File: config.mk
export PLATFORM = asap7
export DESIGN_NAME = delay_calc
export DESIGN_NICKNAME = d
export VERILOG_FILES = /design/src/rtl/delay_calc.sv
export SDC_FILE = /design/constraint.sdc
export NUM_CORES = 2
export LEC_CHECK = 0
export ABC_AREA = 1
export BUFFER_PORTS_ARGS = -buffer_cell BUFx2_ASAP7_75t_R
export CORE_MARGIN = 1.5
export CORE_UTILIZATION = 45
export CORNER = TC
export DETAILED_ROUTE_END_ITERATION = 8
export PLACE_DENSITY = 0.73
export SYNTH_ARGS = -nofsm -noshare
export SYNTH_HDL_FRONTEND = slang
export SYNTH_SLANG_ARGS = --single-unit
export TNS_END_PERCENT = 5
File: constraint.sdc
# times in ps, capacitances in fF
create_clock -name clk -period 2140 [get_ports clk]
set_input_delay 214 -clock clk [delete_from_list [all_inputs] [get_ports clk]]
set_output_delay 214 -clock clk [all_outputs]
set_load 2 [all_outputs]
File: src/rtl/delay_calc.sv
// delay_calc: per-channel receive-delay engine.
// On an accepted start it latches the focal point, then for each channel
// reads the element coordinates from the ROM, squares the distance
// components, and takes a bit-serial integer square root. It emits
// focus_z + floor(distance) over a valid/ready stream.
//
// Ports:
//   clk, rst_n          clock, synchronous active-low reset
//   start               frame request (sampled only in IDLE)
//   focus_x, focus_z    focal point, latched on accepted start
//   rom_addr            channel index to the coordinate ROM
//   rom_x, rom_z        element coordinates (combinational ROM read)
//   delay_valid/ready   output stream handshake
//   delay_out           focus_z + floor(sqrt(dx^2 + dz^2)), 18 bits
//   delay_ch            channel the delay belongs to
//   busy                high from the cycle after start through DONE
//   done                one-cycle pulse after the last channel handshake
module delay_calc #(
  parameter int NUM_CHANNELS = 16,
  parameter int ADDR_WIDTH   = $clog2(NUM_CHANNELS)
) (
  input  logic                  clk,
  input  logic                  rst_n,
  input  logic                  start,
  input  logic [15:0]           focus_x,
  input  logic [15:0]           focus_z,
  output logic [ADDR_WIDTH-1:0] rom_addr,
  input  logic [15:0]           rom_x,
  input  logic [15:0]           rom_z,
  output logic                  delay_valid,
  input  logic                  delay_ready,
  output logic [17:0]           delay_out,
  output logic [ADDR_WIDTH-1:0] delay_ch,
  output logic                  busy,
  output logic                  done
);

  typedef enum logic [2:0] {IDLE, FETCH, SQUARE, SQRT, OUT, DONE} state_t;

  localparam logic [ADDR_WIDTH-1:0] LAST_CH   = ADDR_WIDTH'(NUM_CHANNELS - 1);
  localparam logic [4:0]            SQRT_LAST = 5'd16;

  state_t state, state_nxt;

  logic [ADDR_WIDTH-1:0] ch;
  logic [15:0] fx_l, fz_l;
  logic [15:0] dx, dz;
  logic [33:0] rad;
  logic [19:0] rem;
  logic [16:0] root;
  logic [4:0]  sq_cnt;

  logic [32:0] dx_w, dz_w, sq_sum;
  logic [21:0] rem_sh, trial;
  logic        fits;
  logic [16:0] root_nxt;

  assign rom_addr = ch;
  assign delay_ch = ch;

  // Restoring sqrt step: bring down the next two radicand bits and try
  // subtracting 4*root+1; success sets the next root bit.
  always_comb begin
    dx_w     = 33'(dx);
    dz_w     = 33'(dz);
    sq_sum   = dx_w * dx_w + dz_w * dz_w;
    rem_sh   = {rem, rad[33:32]};
    trial    = {3'b000, root, 2'b01};
    fits     = (rem_sh >= trial);
    root_nxt = {root[15:0], fits};
  end

  always_ff @(posedge clk) begin
    if (!rst_n) state <= IDLE;
    else        state <= state_nxt;
  end

  always_comb begin
    state_nxt = state;
    case (state)
      IDLE:    if (start) state_nxt = FETCH;
      FETCH:   state_nxt = SQUARE;
      SQUARE:  state_nxt = SQRT;
      SQRT:    if (sq_cnt == SQRT_LAST) state_nxt = OUT;
      OUT:     if (delay_ready) state_nxt = (ch == LAST_CH) ? DONE : FETCH;
      DONE:    state_nxt = IDLE;
      default: state_nxt = IDLE;
    endcase
  end

  always_comb begin
    delay_valid = (state == OUT);
    done        = (state == DONE);
    busy        = (state != IDLE);
  end

  always_ff @(posedge clk) begin
    if (!rst_n) begin
      ch        <= '0;
      fx_l      <= '0;
      fz_l      <= '0;
      dx        <= '0;
      dz        <= '0;
      rad       <= '0;
      rem       <= '0;
      root      <= '0;
      sq_cnt    <= '0;
      delay_out <= '0;
    end else begin
      case (state)
        IDLE: begin
          if (start) begin
            fx_l <= focus_x;
            fz_l <= focus_z;
            ch   <= '0;
          end
        end
        FETCH: begin
          dx <= (fx_l >= rom_x) ? fx_l - rom_x : rom_x - fx_l;
          dz <= (fz_l >= rom_z) ? fz_l - rom_z : rom_z - fz_l;
        end
        SQUARE: begin
          rad    <= {1'b0, sq_sum};
          rem    <= '0;
          root   <= '0;
          sq_cnt <= '0;
        end
        SQRT: begin
          rad    <= {rad[31:0], 2'b00};
          rem    <= fits ? 20'(rem_sh - trial) : rem_sh[19:0];
          root   <= root_nxt;
          sq_cnt <= sq_cnt + 5'd1;
          // Final root bit is known this cycle, so the result is ready on entry to OUT.
          if (sq_cnt == SQRT_LAST)
            delay_out <= {2'b00, fz_l} + {1'b0, root_nxt};
        end
        OUT: begin
          if (delay_ready && ch != LAST_CH) ch <= ch + ADDR_WIDTH'(1);
        end
        DONE: ch <= '0;
        default: ;
      endcase
    end
  end

endmodule

### After elaboration in Yosys (flattened, before gate mapping)

Cells that the tools add are included.

* input port bits: 68
* output and inout bits: 29
* logic and storage cells: 61
* register bits: 165

* reduce and logical (&&, ||, !) cells: 9
* order comparisons: 3
* equal/unequal tests: 12
* $mul: 2
* multiplexer cells: 15
* add/sub/neg operators: 9

Operators with widths (count)
* $pmux W34 S2: 1
* $mul A16 B16 Y32: 2
* $sub A16 B16 Y16: 4
* $pmux W20 S2: 1
* $pmux W17 S2: 1
* $add A32 B32 Y33: 1
* $ge A16 B16 Y1: 2
* $mux W16: 2
* $ge A22 B19 Y1: 1
* $mux W20: 1
* $sub A20 B19 Y20: 1
* $add A16 B17 Y18: 1
* $pmux W3 S5: 1
* $mux W3: 4
* $pmux W4 S3: 1
* $pmux W5 S2: 1
* $mux W4: 2
* $eq A3 B2 Y1 const B: 2
* $eq A3 B3 Y1 const B: 2
* $reduce_and A3 Y1: 2
* $reduce_bool A3 Y1: 2
* $add A5 B1 Y5 const B: 1
* $eq A5 B5 Y1 const B: 1
* $add A4 B1 Y4 const B: 1
* 9 further kinds: 12

### Depth between registers and ports, before layout

* depth in word-level cells: 4
* gate-level depth with buffers: 32
* mapped depth without buffers: 30

### Worst setup path before layout

OpenSTA, ideal clock, no wires.

* kind: register -> register
* start: register dz[4]
* end: register rad[28]
* buffers on the path: 3
* arrival: 957.2 ps
* clock period less this slack: 978.7 ps
* data required time: 2118.5 ps
* cell stages (with the launch flop): 30
* setup time: 21.5 ps
* setup slack: 1161.3 ps
* cell sequence: DFFHQNx1 > BUFx2 > BUFx2 > INVx1 > BUFx2 > NAND2x1 > FAx1 > FAx1 > INVx1 > FAx1 > INVx1 > FAx1 > INVx1 > FAx1 > INVx1 > FAx1 > INVx1 > FAx1 > INVx1 > FAx1 > XOR2x2 > AND2x2 > NAND2x1 > AND2x2 > OAI21x1 > AOI21x1 > OAI21x1 > XOR2x2 > OAI21x1 > AOI21x1

* word-level cells in the longest chain between the ends: 3

RTL lines
* start, declared: RTL line 47 `logic [15:0] dx, dz;`
* start signal, assigned: RTL line 120 `dz <= (fz_l >= rom_z) ? fz_l - rom_z : rom_z - fz_l;`
* $mul A16 B16 Y32: RTL line 66 `sq_sum = dx_w * dx_w + dz_w * dz_w;`
* $add A32 B32 Y33: RTL line 66
* $pmux W34 S2: RTL line 110 `case (state)`
* end signal, assigned: RTL line 123 `rad <= {1'b0, sq_sum};`
* end signal, assigned: RTL line 129 `rad <= {rad[31:0], 2'b00};`
* end, declared: RTL line 48 `logic [33:0] rad;`

No other way between the ends.
A chain may end at the register's enable or synchronous reset.

### Worst setup path after layout

* start: register dz[4]
* end: register rad[27]

The elaborated chain is that of the path after synthesis.

==> results.yml <==
placement:
  io_buffers: 96
  gp_congestion: 0.6664
  dp_hpwl_um: 6850
  postPlaceCellArea_sq_um: 381.5
  preCtsSetupSlack_ps: 1033
floorplanning:
  initial_utilization_pct: 45.50
  num_rows: 106
  die_area_sq_mm: 0.001019
  die_y_um: 31.92
  core_sq_um: 826.8
  num_io_pins: 97
  die_x_um: 31.92
critical_path:
  crit_required_ps: 2202
  critPathKind: "flop to flop"
  cp-end-kind: "flop"
  crit_fanout: 15
  cp-start-kind: "flop"
  reg2reg_depth: 26
  cp_data_arrival_time_ps: 1189
  rrSetupSlack_ps: 1013
route:
  route.antenna.remaining_nets: 0
  wl_um: 8123
  viasPerCell: 7.242
  drc: 0
  wl_per_cell_um: 2.211
  drtIter0Drc: 588
  first_pass_iters: 6
  routed-via-count: 26610
layout:
  utilization_pct: 47.29
  fill_cells: 4326
  fin_area_sq_um: 391.0
  area_growth_pct: 3.922
  drive_gt1_share_pct: 29.52
  nets: 3742
  n_antenna_cell: 0
logic_synthesis:
  synth.most_common_cell: "INVx1"
  synth_top_area_share_pct: 15.14
  ys_types: 41
  synth_flop_cell: "DFFHQNx1"
  synth_top_cell_by_area: "FAx1"
  yosysWarnings: 1
  syn_avg_cell_area_sq_um: 0.1105
  ys_ff_latch: 165
  ys_async_sr_fraction_pct: 0
  syn-num-nets: 3753
  netlist_top_cells_area: "FAx1 15%, XOR2x2 13%, DFFHQNx1 13%"
  syn-cell-area_sq_um: 376.2
  yosys-top-cells-count: "737 x INVx1, 378 x NOR2x1, 313 x XOR2x2"
  yosysSeqAreaShare_pct: 12.79
  synth_cells: 3406
timing:
  fin_ws_ps: 1013
  max-slew-margin-rel_pct: 28.51
  skew_ps: 13.60
  period_minus_slack_ps: 1127
  slew_viol_final: 0
  rsz0062_at_grt: "false"
  worst_slew_pin_slew_ps: 228.8
  finalSetupViolCount: 0
  hold_violations: 0
  period_share_pct: 52.66
  fin_tns_setup_ps: 0
  max_freq_mhz: 887.4
cts:
  clock_path_buffers: 2
  clk_latency_ps: 91
  cts_tree: "done"
  cts_root_buffer: "BUFx8"
  postCtsHoldBufs: 0
  cts_setup_buffers: 0
  clk_pin_slew_ps: 21
  cts.sinks: 165
  cts.htree.levels: 4
  cts_resized: 0
  cts_buffers: 17
run:
  maxCapViolCount: 0
grt:
  grt_max_degree: 72
  grtUsageTotal_pct: 9.808
  grt_pass1_wl_um: 12770
  overflow: 0
  grt_pass1_vias: 24480
worst_hold_path:
  hold_depth: 1
  hold_path.class: "flop to flop"
pwr:
  peakVddDrop_v: 0.001953
  p_per_area_mw_per_mm2: 2352
  p_leak_nw: 363.2
run_status:
  status: "complete, no violations"
-- where the power goes --
group | internal [W] | total (W) | switching [W]
clock | 0.0000592 | 0.000111 | 0.0000520
sequential | 0.000111 | 0.000137 | 0.0000261
combinational | 0.000285 | 0.000671 | 0.000386
-- metrics by stage --
step           cells  hold WS (ps)   power, W
4_1_cts         3674         53.89  0.0009225
6_report        3674         53.38  0.0009195
3_3_place_gp    3641         53.68  0.0008062
2_1_floorplan   3406         51.38  0.0007561
5_1_grt         3674         56.38  0.0009574
3_5_place_dp    3642         53.20  0.0008124
-- registers in the layout, indices dropped and copies added (netlist names) --
| register | cells |
|---|---|
| dz | 16 |
| fx_l | 16 |
| rad | 34 |
| dx | 16 |
| delay_out | 18 |
| delay_ch | 4 |
| state | 3 |
| rem | 20 |
| root | 17 |
| sq_cnt | 5 |
| fz_l | 16 |
-- layout by cell type (no fill, tap or decap), types with 3 or more instances in the layout --
cell type     synthesis  final
INVx1               737    735
NOR2x1              378    378
XOR2x2              313    313
FAx1                279    279
AND2x2              248    248
AO21x1              229    229
NAND2x1             174    174
DFFHQNx1            165    165
OA21x2              153    153
AOI21x1             138    138
OAI21x1             108    108
BUFx2               128     96
AO32x1               80     80
XNOR2x2              66     66
OA211x2              42     42
AND3x1               30     30
OR3x1                23     23
BUFx16f               0     16
MAJx2                14     14
BUFx3                 4     14
AO22x1               13     13
OR2x2                10     10
NAND3x1               9      9
OAI22x1               8      8
OA22x2                8      8
AO221x1               7      7
AOI22x1               6      6
AOI221x1              6      6
INVx2                 3      4
CKINVDCx5p33          0      4
OR4x1                 3      3
AND5x1                3      3
INVx6                 0      3
-- layer usage --
| layer | GRT usage [%] | share of wire, % | wire (um) | vias to the layer above |
|---|---|---|---|---|
| M1 | - | - | - | 9937 |
| M2 | 22.49 | 36 | 2891 | 14750 |
| M3 | 19.89 | 49 | 4006 | 1734 |
| M4 | 3.288 | 12 | 992 | 180 |
| M5 | 2.028 | 2.8 | 228 | 6 |
| M6 | 0 | 0.049 | 4 | 0 |
| M7 | 0 | 0 | 0 | - |
-- cell families (layout without fill, tap and decap cells) --
logic type	Yosys count	after routing	share of synthesized area [%]
and+or+nand+nor	885	885	20.88
buffers and inverters	881	883	11.53
AOI/OAI and AO/OA	800	800	22.88
xor gates and xnor gates	382	382	16.30
adders and majority gates	293	293	15.62
DFF	165	165	12.79
-- worst paths after layout --
kind	from	to
min	delay_out[2]	delay_out[2]
min reg2reg	delay_out[2]	delay_out[2]
max reg2reg	dz[4]	rad[27]
max	dz[4]	rad[27]
-- layout make-up --
| type | count | area [sq um] | share of cell area [%] |
|---|---|---|---|
| Tap cell | 266 | 7.757 | 1.984 |
| Inverter | 740 | 32.46 | 8.301 |
| Multi-Input combinational cell | 2360 | 284.7 | 72.83 |
| Sequential cell | 165 | 48.11 | 12.31 |
| Clock buffer | 17 | 5.307 | 1.357 |
| Timing Repair Buffer | 111 | 8.427 | 2.155 |
| Clock inverter | 15 | 4.184 | 1.070 |
-- critical path: stages, from the launching register on --
cell and delay, ps:
DFFHQNx1 115, INVx1 86, NAND2x1 41, FAx1 113, FAx1 64, INVx1 25
FAx1 46, INVx1 21, FAx1 50, INVx1 23, FAx1 65, INVx1 29
FAx1 45, INVx1 20, FAx1 43, INVx1 20, FAx1 68, XOR2x2 45
AO21x1 30, NAND2x1 13, AND2x2 22, OAI21x1 16, AOI21x1 25, OAI21x1 15
XOR2x2 35, OAI21x1 10, AOI21x1 16
(Power assumes the default switching activity.)
